$ cat src/rtl/parking_gate_ctrl.sv
`timescale 1ns/1ps
// ---------------------------------------------------------------------------
// parking_gate_ctrl
//
// Sequencing and arbitration controller for a four-spot parking lot. It owns
// the spot occupancy register and shares a single gate mechanism between the
// entry and exit lanes. Arriving cars get the lowest free spot. Occupancy
// changes are committed only when the gate sensor reports that the car has
// passed.
//
// Optional feature macro: PARK_TIMEOUT_EN
//   When it is defined, an open gate auto-closes after TIMEOUT cycles without
//   car_passed. When it is undefined, there is no timer and timeout is tied 0.
//
// Parameters
//   TIMEOUT        cycles a gate may stay open without a pass (2..255)
//   INIT_OCC       occupancy loaded on reset
//
// Ports
//   clk            rising-edge clock
//   rst            synchronous active-high reset
//   entry_req      level: car waiting at the entry lane
//   exit_req       level: car waiting at the exit lane
//   exit_spot      spot index of the exiting car, valid with exit_req
//   car_passed     pulse: car cleared the currently open gate
//   entry_open     entry gate open
//   exit_open      exit gate open
//   assigned_spot  spot given to the entering car, valid while entry_open
//   occupancy      bit i set = spot i occupied
//   free_cnt       number of free spots, 0..4
//   full           all four spots occupied
//   exit_err       pulse: exit requested for an empty spot
//   timeout        pulse: gate auto-closed without a pass
// ---------------------------------------------------------------------------
module parking_gate_ctrl #(
  parameter int unsigned TIMEOUT  = 16,
  parameter logic [3:0]  INIT_OCC = 4'b0000
) (
  input  logic       clk,
  input  logic       rst,
  input  logic       entry_req,
  input  logic       exit_req,
  input  logic [1:0] exit_spot,
  input  logic       car_passed,
  output logic       entry_open,
  output logic       exit_open,
  output logic [1:0] assigned_spot,
  output logic [3:0] occupancy,
  output logic [2:0] free_cnt,
  output logic       full,
  output logic       exit_err,
  output logic       timeout
);

  typedef enum logic [1:0] {
    ST_IDLE  = 2'd0,
    ST_ENTRY = 2'd1,
    ST_EXIT  = 2'd2
  } state_t;

  state_t     r_state, w_state_next;
  logic [3:0] r_occ, w_occ_next;
  logic [1:0] r_assigned_spot, w_assigned_spot_next;
  logic [1:0] r_exit_spot, w_exit_spot_next;
  logic       r_last_exit, w_last_exit_next;  // 1: the exit lane was served last
  logic       r_exit_err, w_exit_err_next;

  logic       w_full;
  logic       w_entry_elig;
  logic       w_exit_elig;
  logic       w_exit_bad;
  logic       w_grant_entry;
  logic       w_grant_exit;
  logic       w_expire;
  logic [1:0] w_lowest_free;

  assign w_full       = (r_occ == 4'b1111);
  assign w_entry_elig = entry_req && !w_full;
  assign w_exit_elig  = exit_req && r_occ[exit_spot];
  assign w_exit_bad   = exit_req && !r_occ[exit_spot];

  // Round-robin arbitration: on a tie, the lane that was not served last
  // wins.
  assign w_grant_entry = w_entry_elig && (!w_exit_elig || r_last_exit);
  assign w_grant_exit  = w_exit_elig && !w_grant_entry;

  // Find the lowest free spot. The loop scans downward, so the last hit it
  // records is the lowest index.
  always_comb begin
    w_lowest_free = 2'd0;
    for (int i = 3; i >= 0; i--) begin
      if (!r_occ[i]) begin
        w_lowest_free = 2'(i);
      end
    end
  end

`ifdef PARK_TIMEOUT_EN
  logic [7:0] r_timer;

  // The timer is held at zero while the FSM is in IDLE. The first open cycle
  // therefore always sees zero, and the timer counts up from there.
  always_ff @(posedge clk) begin
    if (rst) begin
      r_timer <= 8'd0;
    end else if (r_state == ST_IDLE) begin
      r_timer <= 8'd0;
    end else begin
      r_timer <= r_timer + 8'd1;
    end
  end

  // A pass in the expiry cycle takes priority over the auto-close.
  assign w_expire = (r_state != ST_IDLE) && (r_timer == 8'(TIMEOUT - 1)) && !car_passed;
`else
  assign w_expire = 1'b0;
`endif

  always_ff @(posedge clk) begin
    if (rst) begin
      r_state         <= ST_IDLE;
      r_occ           <= INIT_OCC;
      r_assigned_spot <= 2'd0;
      r_exit_spot     <= 2'd0;
      r_last_exit     <= 1'b1;
      r_exit_err      <= 1'b0;
    end else begin
      r_state         <= w_state_next;
      r_occ           <= w_occ_next;
      r_assigned_spot <= w_assigned_spot_next;
      r_exit_spot     <= w_exit_spot_next;
      r_last_exit     <= w_last_exit_next;
      r_exit_err      <= w_exit_err_next;
    end
  end

  always_comb begin
    w_state_next         = r_state;
    w_occ_next           = r_occ;
    w_assigned_spot_next = r_assigned_spot;
    w_exit_spot_next     = r_exit_spot;
    w_last_exit_next     = r_last_exit;
    w_exit_err_next      = 1'b0;
    unique case (r_state)
      ST_IDLE: begin
        // A bad exit request never blocks an eligible entry.
        w_exit_err_next = w_exit_bad;
        if (w_grant_entry) begin
          w_assigned_spot_next = w_lowest_free;
          w_last_exit_next     = 1'b0;
          w_state_next         = ST_ENTRY;
        end else if (w_grant_exit) begin
          w_exit_spot_next = exit_spot;
          w_last_exit_next = 1'b1;
          w_state_next     = ST_EXIT;
        end
      end
      ST_ENTRY: begin
        if (car_passed) begin
          w_occ_next   = r_occ | (4'b0001 << r_assigned_spot);
          w_state_next = ST_IDLE;
        end else if (w_expire) begin
          w_state_next = ST_IDLE;
        end
      end
      ST_EXIT: begin
        if (car_passed) begin
          w_occ_next   = r_occ & ~(4'b0001 << r_exit_spot);
          w_state_next = ST_IDLE;
        end else if (w_expire) begin
          w_state_next = ST_IDLE;
        end
      end
      default: begin
        w_state_next = ST_IDLE;
      end
    endcase
  end

  assign entry_open    = (r_state == ST_ENTRY);
  assign exit_open     = (r_state == ST_EXIT);
  assign assigned_spot = r_assigned_spot;
  assign occupancy     = r_occ;
  assign full          = w_full;
  assign free_cnt      = {2'b00, ~r_occ[0]} + {2'b00, ~r_occ[1]}
                       + {2'b00, ~r_occ[2]} + {2'b00, ~r_occ[3]};
  assign exit_err      = r_exit_err;
  assign timeout       = w_expire;

endmodule

$ cat config.mk
export PLATFORM = ihp-sg13g2
export DESIGN_NAME = parking_gate_ctrl
export DESIGN_NICKNAME = d
export VERILOG_FILES = /design/src/rtl/parking_gate_ctrl.sv
export SDC_FILE = /design/constraint.sdc
export NUM_CORES = 1
export LEC_CHECK = 0
export BUFFER_PORTS_ARGS = -buffer_cell sg13g2_buf_2
export CORE_AREA = 24 24 87 90
export DETAILED_ROUTE_END_ITERATION = 8
export DIE_AREA = 0 0 111 114
export HOLD_SLACK_MARGIN = 0.1
export PLACE_DENSITY_LB_ADDON = 0.3
export SLEW_MARGIN = 40
export SYNTH_ARGS = -nofsm -noshare
export SYNTH_HDL_FRONTEND = slang
export SYNTH_SLANG_ARGS = --single-unit
$ cat constraint.sdc
create_clock -name clk -period 1 [get_ports clk]
set_input_delay 0 -clock clk [delete_from_list [all_inputs] [get_ports clk]]
set_output_delay 0 -clock clk [all_outputs]
set_load 0.1 [all_outputs]
==> impl_metrics.py, run 1 <==
metrics = {
    "placed_design": {
        "routabilityCongestion": 0.518,
        "preCtsSetupSlack_ns": 0.0472,
        "dp_hpwl_um": 2350,
        "io_buffer_count": 19,
    },
    "route": {
        "initialDrtViolationCount": 54,
        "vias": 694,
        "antenna_left": 0,
        "drcViolationCount": 0,
        "vias_per_cell": 5.34,
        "dr.pass1.iters": 4,
        "wl_um": 2920,
        "routedWlPerCell_um": 22.4,
    },
    "clock_tree": {
        "clk_latency_ns": 0.17,
        "numCtsBuffers": 3,
        "cts-root-buf": "buf_2",
        "path_clk_slew_ns": 0.08,
        "cts.sinks": 12,
        "cts_tree": "built",
        "h-tree-depth": 1,
        "cts_buffer_depth": 2,
    },
    "grt": {
        "antenna_found_initial": 0,
        "grt_pass1_vias": 698,
        "gr-total-overflow": 0,
        "grt_pass1_wl_um": 4510,
        "grt_max_degree": 9,
        "gr-usage-all-layers_pct": 3.30,
    },
    "power": {
        "powerDensity_nw_per_um2": 551,
        "pwr-share-clk_pct": 17.1,
        "ir_drop_mv": 6.99,
        "p_leak_nw": 133,
        "p_sw_share_pct": 21.5,
        "seqPwrFrac_pct": 65.7,
        "combinationalPowerShare_pct": 17.2,
        "p_int_mw": 0.794,
        "p_sw_mw": 0.218,
    },
    "floorplan": {
        "rows": 16,
        "n_tap_cell": 0,
        "die_area_um2": 12700,
        "io_pins": 21,
        "coreArea_um2": 3800,
        "initial_utilization_pct": 34.0,
        "die_y_um": 114,
        "die_x_um": 111,
    },
    "critical_path": {
        "setup.worst_path.class": "reg -> reg",
        "required_ns": 1.06,
        "cp_max_fo": 5,
        "rrSetupSlack_ns": 0.03,
        "cp.arrival_ns": 1.03,
        "r2r_cells": 4,
        "critPathCaptureType": "flop",
        "start_kind": "flop",
    },
    "run_status": {
        "run_status": "complete, no violations",
    },
    "run": {
        "maxCapViolations": 0,
    },
    "worst_hold_path": {
        "hold_class": "in -> reg",
        "hold-path-cell-count": 3,
    },
    "sta": {
        "slew_headroom_pct": 91.2,
        "drv_fanout": 0,
        "fin_crit_ns": 0.972,
        "tightest_slew_ns": 0.220,
        "skew_ns": 0.0110,
        "worst_slack_ns": 0.0281,
        "grt_setup_unrepaired": "true",
        "hold_violations": 0,
        "fmax_ghz": 1.03,
        "post-route-period-util_pct": 97.2,
        "slew_violations": 0,
        "hold_ws_ns": 0.114,
        "finalSetupViolCount": 0,
    },
    "synthesis": {
        "synth_cells": 78,
        "synth_top_cell_area_share_pct": 45.4,
        "synth_area_leaders": "dfrbpq_1 (45%), mux2_1 (5.6%), a21oi_1 (4.2%), nor3_1 (4.2%), nand2b_1 (3.5%)",
        "syn_avg_cell_area_um2": 16.6,
        "yosysWarnings": 1,
        "ys_types": 27,
        "synth_seq_cells": 12,
        "synth.largest_area_cell": "dfrbpq_1",
        "syn_area_um2": 1290,
        "synth.yosys.seq_area_share_pct": 45.4,
    },
    "layout": {
        "post_route_cells_drive_above_1_share_pct": 29.2,
        "nets": 138,
        "n_antenna_cell": 0,
        "layout_commonest_cell": "buf_2",
        "ff_latch_area_um2": 597,
        "syn2layout_area_growth_pct": 41.9,
        "final_cell_mix": "buf_2 (21), buf_1 (13), tiehi (12)",
        "fill_cells": 234,
        "multi_input_area_um2": 637,
    },
}
==> critical path, cell delays in order, from the launching register on <==
cell	delay, ns
dfrbpq_2	0.23
nand4_1	0.20
nand3_1	0.10
nor2b_2	0.14
mux2_1	0.17
==> metal layers <==
| metal | part of all wire (%) | vias up | global-route usage (%) | routed length, µm |
|---|---|---|---|---|
| Metal3 | 43 | 3 | 5.23 | 1260 |
| Metal5 | 0 | - | 0 | 0 |
| Metal1 | - | 373 | - | - |
| Metal4 | 0.24 | 0 | 0 | 7 |
| Metal2 | 57 | 318 | 8.41 | 1650 |
==> state kept, by name, summed over array words and instances (netlist names) <==
signal,cells
exit_err,1
r_state,2
assigned_spot,2
occupancy,4
r_exit_spot,2
r_last_exit,1
==> metrics by stage <==
| stage | setup TNS (ns) | utilization [%] | area (µm²) | total power, mW | std cells |
|---|---|---|---|---|---|
| 3_3_place_gp | 0 | 41.4 | 1570 | 0.827 | 111 |
| 6_report | 0 | 48.3 | 1840 | 1.01 | 130 |
| 3_5_place_dp | 0 | 41.4 | 1570 | 0.829 | 111 |
| 4_1_cts | -0.00880 | 45.2 | 1720 | 1.01 | 119 |
| 5_1_grt | -0.182 | 48.3 | 1840 | 1.05 | 130 |
| 2_1_floorplan | -1.86 | - | 1400 | 0.791 | 89 |
==> Yosys cell counts <==
cell type / number
buf_1: 2
nand3_1: 3
xor2_1: 1
nor2b_2: 2
mux4_1: 1
o21ai_1: 2
xnor2_1: 2
nor3_1: 6
nand4_1: 3
tielo: 1
mux2_1: 4
a221oi_1: 3
tiehi: 1
dfrbpq_1: 12
nand3b_1: 1
and3_1: 2
nor4_1: 1
and2_1: 1
nand2_1: 3
nor2_1: 2
nand2b_2: 1
a21oi_1: 6
buf_8: 1
nand2b_1: 5
inv_1: 6
nor2_2: 1
nor2b_1: 5
==> power groups by stage <==
| stage | clock network (mW) | logic, mW | registers [mW] |
|---|---|---|---|
| after floorplan | 0 | 0.0925 | 0.699 |
| after global placement | 0 | 0.149 | 0.677 |
| after detailed placement | 0 | 0.151 | 0.678 |
| after CTS | 0.177 | 0.166 | 0.664 |
| after global routing | 0.199 | 0.184 | 0.664 |
| final | 0.173 | 0.174 | 0.665 |
==> cells by family (layout without fill, tap and decap cells) <==
kind of cell	count (synthesis)	in the layout	synth area share [%]
other	2	13	1.12
multiplexers	5	5	8.56
buffers and inverters	9	50	5.47
AND/OR/NAND/NOR	36	36	27.1
AO/OA/AOI/OAI	11	11	8.98
XOR/XNOR	3	3	3.37
flip-flops	12	12	45.4
==> layout make-up <==
| class | instances | area share (%) |
|---|---|---|
| tie | 13 | 5.14 |
| clock buffer | 4 | 1.88 |
| sequential | 12 | 32.5 |
| multi-input combinational | 55 | 34.7 |
| timing repair buffer | 40 | 24.0 |
| inverter | 6 | 1.78 |
==> timing repair <==
action / 4_1_cts / 5_1_grt
endpoints found under the setup margin: 2 / 6
endpoints found under the hold margin: 7 / 1
setup buffers: 0 / 10
hold buffers: 4 / 1
pin swaps: 1 / 4
resized for setup: 8 / 5
==> path summary, 6_finish.rpt <==
kind,end,start
max,r_exit_spot[1]$_SDFFE_PP0P_,occupancy[0]$_SDFFE_PP0P_
min,r_exit_spot[0]$_SDFFE_PP0P_,exit_spot[0]
max reg2reg,r_exit_spot[1]$_SDFFE_PP0P_,occupancy[0]$_SDFFE_PP0P_
min reg2reg,r_last_exit$_SDFFE_PP1P_,r_last_exit$_SDFFE_PP1P_
Power figures use the tool's default switching activity.
==> inputs of run 2 (changes only) <==
--- a/config.mk
+++ b/config.mk
@@ -11,6 +11,7 @@
 export DIE_AREA = 0 0 111 114
 export HOLD_SLACK_MARGIN = 0.1
 export PLACE_DENSITY_LB_ADDON = 0.3
+export RECOVER_POWER = 25
 export SLEW_MARGIN = 40
 export SYNTH_ARGS = -nofsm -noshare
 export SYNTH_HDL_FRONTEND = slang
==> impl_metrics.py, run 2 (synthesis results as in run 1) <==
metrics = {
    "critical_path": {
        "rrSetupSlack_ns": 0.03,
        "reg2reg_to": "r_exit_spot[1]$_SDFFE_PP0P_",
        "required_ns": 1.06,
        "path_buf_inv": 0,
        "start_kind": "flop",
        "slowest_stage": "dfrbpq_2",
        "worstPathCellList": "nand4_1, nand3_1, nor2b_2, mux2_1",
        "critPathCaptureType": "flop",
        "crit_path_max_incr_delay_ns": 0.23,
        "cp_max_fo": 5,
        "setup.worst_path.start": "occupancy[0]$_SDFFE_PP0P_",
        "setup.worst_path.class": "reg -> reg",
        "crit_cells": 4,
        "r2r_cells": 4,
        "cp.arrival_ns": 1.03,
        "critical_path.top_delay_family": "simple AND/OR/NAND/NOR gates",
        "critPathCapture": "r_exit_spot[1]$_SDFFE_PP0P_",
        "crit-reg2reg-launch": "occupancy[0]$_SDFFE_PP0P_",
    },
    "grt": {
        "gr-max-usage-layer": "Metal2",
        "antenna_found_initial": 0,
        "grt_pass1_vias": 698,
        "use_metal4_pct": 0,
        "gr-usage-metal3_pct": 5.23,
        "grtUsagemetal2_pct": 8.41,
        "grt_pass1_wl_um": 4510,
        "gr-total-overflow": 0,
        "gr-usage-all-layers_pct": 3.30,
        "grt_max_degree": 9,
    },
    "route": {
        "vias_per_cell": 5.40,
        "drcViolationCount": 0,
        "routedWlPerCell_um": 22.5,
        "vias": 702,
        "antenna_left": 0,
        "wl_um": 2920,
        "dr.pass1.iters": 4,
        "initialDrtViolationCount": 55,
    },
    "power": {
        "p_leak_nw": 133,
        "powerDensity_nw_per_um2": 553,
        "ir_drop_mv": 6.99,
    },
    "sta": {
        "worst_slack_ns": 0.0286,
        "slew_violations": 0,
        "fin_tns_setup_ns": 0,
        "fmax_ghz": 1.03,
        "grt_setup_unrepaired": "true",
        "skew_ns": 0.0125,
        "fin_crit_ns": 0.971,
        "tightest_slew_ns": 0.423,
        "hold_violations": 0,
        "drv_fanout": 0,
        "post-route-period-util_pct": 97.1,
        "slew_headroom_pct": 83.1,
        "finalSetupViolCount": 0,
    },
    "layout": {
        "layout_commonest_cell": "buf_2",
        "syn2layout_area_growth_pct": 41.5,
        "largest_register_ffs": 4,
        "fill_cells": 235,
        "n_antenna_cell": 0,
        "post_route_cells_drive_above_1_share_pct": 26.9,
        "nets": 138,
        "final_cell_mix": "buf_2 (18), buf_1 (16), tiehi (12)",
    },
    "clock_tree": {
        "numCtsBuffers": 3,
        "clk_latency_ns": 0.18,
        "cts_buffer_depth": 2,
        "cts_tree": "built",
        "cts-root-buf": "buf_2",
        "path_clk_slew_ns": 0.08,
        "cts.sinks": 12,
        "h-tree-depth": 1,
    },
    "floorplan": {
        "coreArea_um2": 3800,
        "rows": 16,
        "initial_utilization_pct": 34.0,
        "die_y_um": 114,
        "die_area_um2": 12700,
        "io_pins": 21,
        "n_tap_cell": 0,
        "die_x_um": 111,
    },
    "run": {
        "maxCapViolations": 0,
    },
    "placed_design": {
        "preCtsSetupSlack_ns": 0.0472,
        "dp_hpwl_um": 2350,
        "routabilityCongestion": 0.518,
        "io_buffer_count": 19,
    },
    "worst_hold_path": {
        "hold_class": "in -> reg",
    },
    "run_status": {
        "run_status": "complete, no violations",
    },
}
-- run 2: cell types whose count changed in the layout (fill, tap and decap cells not counted) --
cell   before  now
buf_2      21   18
buf_1      13   16
-- run 2: area by class of cell --
cell class	count	area, µm²	area share, %
multi-input combinational	55	637	34.8
clock buffer	4	34.5	1.88
timing repair buffer	40	435	23.8
tie	13	94.3	5.15
inverter	6	32.7	1.78
sequential	12	597	32.6
-- run 2: worst register-to-register path, stage by stage, from the launching register on --
cell and delay (ns):
dfrbpq_2 0.23, nand4_1 0.20, nand3_1 0.10, nor2b_2 0.14, mux2_1 0.17
-- run 2: worst min-delay path by stage --
stage,startpoint,to,cells after the start
after global placement,exit_req,exit_err$_SDFF_PP0_,3
after global routing,exit_spot[0],r_exit_spot[0]$_SDFFE_PP0P_,3
final,exit_spot[0],r_exit_spot[0]$_SDFFE_PP0P_,3
after detailed placement,exit_req,exit_err$_SDFF_PP0_,3
after floorplan,exit_req,exit_err$_SDFF_PP0_,2
after CTS,exit_spot[1],r_exit_spot[1]$_SDFFE_PP0P_,3
-- run 2: per-stage QoR --
| step | hold slack [ns] | std cells | utilization [%] | power (mW) | instance area [µm²] |
|---|---|---|---|---|---|
| after floorplan | 0.0844 | 89 | - | 0.791 | 1400 |
| after global placement | 0.163 | 111 | 41.4 | 0.827 | 1570 |
| after detailed placement | 0.164 | 111 | 41.4 | 0.829 | 1570 |
| after CTS | 0.106 | 119 | 45.2 | 1.01 | 1720 |
| after global routing | 0.111 | 130 | 48.1 | 1.05 | 1830 |
| final | 0.112 | 130 | 48.1 | 1.01 | 1830 |
-- run 2: where the power goes --
group	switching, mW	internal [mW]
Sequential	0.00754	0.657
Combinational	0.109	0.0641
Clock	0.103	0.0713
Total	0.220	0.793
-- run 2: metal layers --
| metal | vias to the layer above | routed length, µm |
|---|---|---|
| Metal5 | - | 0 |
| Metal4 | 0 | 39 |
| Metal1 | 374 | - |
| Metal2 | 313 | 1620 |
| Metal3 | 15 | 1260 |
-- run 2: what timing repair did --
item,CTS,global route
setup buffers,0,10
endpoints found under the hold margin,7,1
hold buffers,4,1
setup endpoints to repair,2,6
resized for setup,8,5
pin swaps,1,4
==> inputs of run 3 (changes only) <==
--- a/config.mk
+++ b/config.mk
@@ -6,6 +6,8 @@
 export NUM_CORES = 1
 export LEC_CHECK = 0
 export BUFFER_PORTS_ARGS = -buffer_cell sg13g2_buf_2
+export CELL_PAD_IN_SITES_DETAIL_PLACEMENT = 1
+export CELL_PAD_IN_SITES_GLOBAL_PLACEMENT = 1
 export CORE_AREA = 24 24 87 90
 export DETAILED_ROUTE_END_ITERATION = 8
 export DIE_AREA = 0 0 111 114
==> impl_metrics.py, run 3 (synthesis results as in run 1) <==
metrics = {
    "run_status": {
        "run_status": "complete, no violations",
    },
    "placed_design": {
        "io_buffer_count": 19,
        "dp_hpwl_um": 2390,
        "placedCellCount": 111,
        "routabilityCongestion": 0.524,
        "preCtsSetupSlack_ns": 0.0440,
    },
    "floorplan": {
        "n_tap_cell": 0,
        "die_y_um": 114,
        "die_x_um": 111,
        "die_area_um2": 12700,
        "rows": 16,
        "coreArea_um2": 3800,
        "io_pins": 21,
        "initial_utilization_pct": 34.0,
    },
    "sta": {
        "fin_tns_setup_ns": 0,
        "post-route-period-util_pct": 98.7,
        "fmax_ghz": 1.01,
        "slew_violations": 0,
        "grt_setup_unrepaired": "true",
        "worst_slack_ns": 0.0134,
        "fin_crit_ns": 0.987,
        "skew_ns": 0.00780,
        "finalSetupViolCount": 0,
        "hold_violations": 0,
        "tightest_slew_ns": 0.431,
        "drv_fanout": 0,
        "slew_headroom_pct": 82.8,
    },
    "critical_path": {
        "cp.arrival_ns": 1.06,
        "critical_path.top_delay_family": "simple AND/OR/NAND/NOR gates",
        "slowest_stage": "dfrbpq_2",
        "path_buf_inv": 1,
        "setup.worst_path.class": "reg -> reg",
        "critPathCaptureType": "flop",
        "start_kind": "flop",
        "worstPathCellList": "buf_1, nand4_1, nand3_1, nor2b_2, mux2_1",
        "required_ns": 1.07,
        "crit_path_max_incr_delay_ns": 0.21,
        "cp_max_fo": 3,
    },
    "route": {
        "vias": 681,
        "dr.pass1.iters": 4,
        "metal2_length_um": 1670,
        "antenna_left": 0,
        "wl_um": 3050,
        "routedWlPerCell_um": 24.2,
        "drcViolationCount": 0,
        "initialDrtViolationCount": 39,
        "vias_per_cell": 5.40,
        "route.metal4.wl_um": 22,
        "wl_metal3_um": 1360,
    },
    "grt": {
        "antenna_found_initial": 0,
        "grtUsagemetal2_pct": 9.80,
        "gr-usage-all-layers_pct": 3.66,
        "gr-usage-metal3_pct": 5.43,
        "grt_max_degree": 9,
        "gr-total-overflow": 0,
        "grt_pass1_vias": 751,
        "gr-max-usage-layer": "Metal2",
        "grt_pass1_wl_um": 4920,
        "use_metal4_pct": 0,
    },
    "clock_tree": {
        "cts.sinks": 12,
        "cts_tree": "built",
        "cts_buffer_depth": 2,
        "clk_latency_ns": 0.18,
        "h-tree-depth": 1,
        "numCtsBuffers": 3,
        "cts-root-buf": "buf_2",
        "path_clk_slew_ns": 0.08,
    },
    "power": {
        "powerDensity_nw_per_um2": 564,
        "ir_drop_mv": 3.33,
        "p_leak_nw": 123,
    },
    "layout": {
        "post_route_cells_drive_above_1_share_pct": 28.6,
        "nets": 134,
        "final_cell_mix": "buf_2 (19), tiehi (12), buf_1 (10)",
        "layout_commonest_cell": "buf_2",
        "largest_register_ffs": 4,
        "n_antenna_cell": 0,
        "syn2layout_area_growth_pct": 38.7,
        "fin_util_pct": 47.2,
        "instances_no_fill": 126,
    },
    "worst_hold_path": {
        "hold_class": "in -> reg",
    },
    "run": {
        "maxCapViolations": 0,
    },
}
==> run 3: cell count changes in the layout (fill, tap and decap cells not counted), sizes merged <==
cell,delta
dlygate4sd3,+1
buf,-5
==> run 3: per-layer routing <==
layer	share of wire [%]	vias up
Metal1	-	364
Metal2	55	313
Metal3	44	4
Metal4	0.72	0
Metal5	0	-
==> run 3: what timing repair did <==
item	CTS	global route
setup endpoints to repair	2	9
cloned	0	0
resized for setup	7	6
pin swaps	2	3
endpoints found under the hold margin	9	0
setup buffers	2	3
hold buffers	6	0
==> run 3: final timing paths <==
kind                             startpoint  slack, ns  depth (start not counted)                     endpoint
setup / recovery  occupancy[2]$_SDFFE_PP0P_       0.01                          5  r_exit_spot[0]$_SDFFE_PP0P_
hold / removal                 exit_spot[0]       0.15                          3          exit_err$_SDFF_PP0_
setup reg to reg  occupancy[2]$_SDFFE_PP0P_       0.01                          5  r_exit_spot[0]$_SDFFE_PP0P_
hold reg to reg    r_last_exit$_SDFFE_PP1P_       0.33                          1     r_last_exit$_SDFFE_PP1P_
==> run 3: layout make-up <==
type                    instances  area (µm²)
repair buffers                 36         399
clock buffers                   4        34.5
fillers                       269        2010
tie cells                      13        94.3
flip-flops and latches         12         597
multi-input cells              55         637
inverters                       6        32.7
==> run 3: report_power, final <==
| part | internal [mW] | total, mW | switching, mW |
|---|---|---|---|
| clock | 0.0713 | 0.174 | 0.103 |
| combinational | 0.0637 | 0.174 | 0.110 |
| sequential | 0.657 | 0.664 | 0.00667 |
==> run 3: tightest hold or removal path: cells and delay by family <==
| family | cells | cell delay [ns] |
|---|---|---|
| simple gates | 1 | 0.05 |
| mux | 1 | 0.17 |
| buf+inv | 1 | 0.07 |
==> run 3: per-stage QoR <==
| stage | instance area, µm² | hold WS (ns) | power [mW] |
|---|---|---|---|
| 6_report | 1790 | 0.145 | 1.01 |
| 5_1_grt | 1790 | 0.139 | 1.05 |
| 4_1_cts | 1750 | 0.137 | 1.02 |
| 3_5_place_dp | 1570 | 0.171 | 0.829 |
| 3_3_place_gp | 1570 | 0.165 | 0.828 |
| 2_1_floorplan | 1400 | 0.0844 | 0.791 |
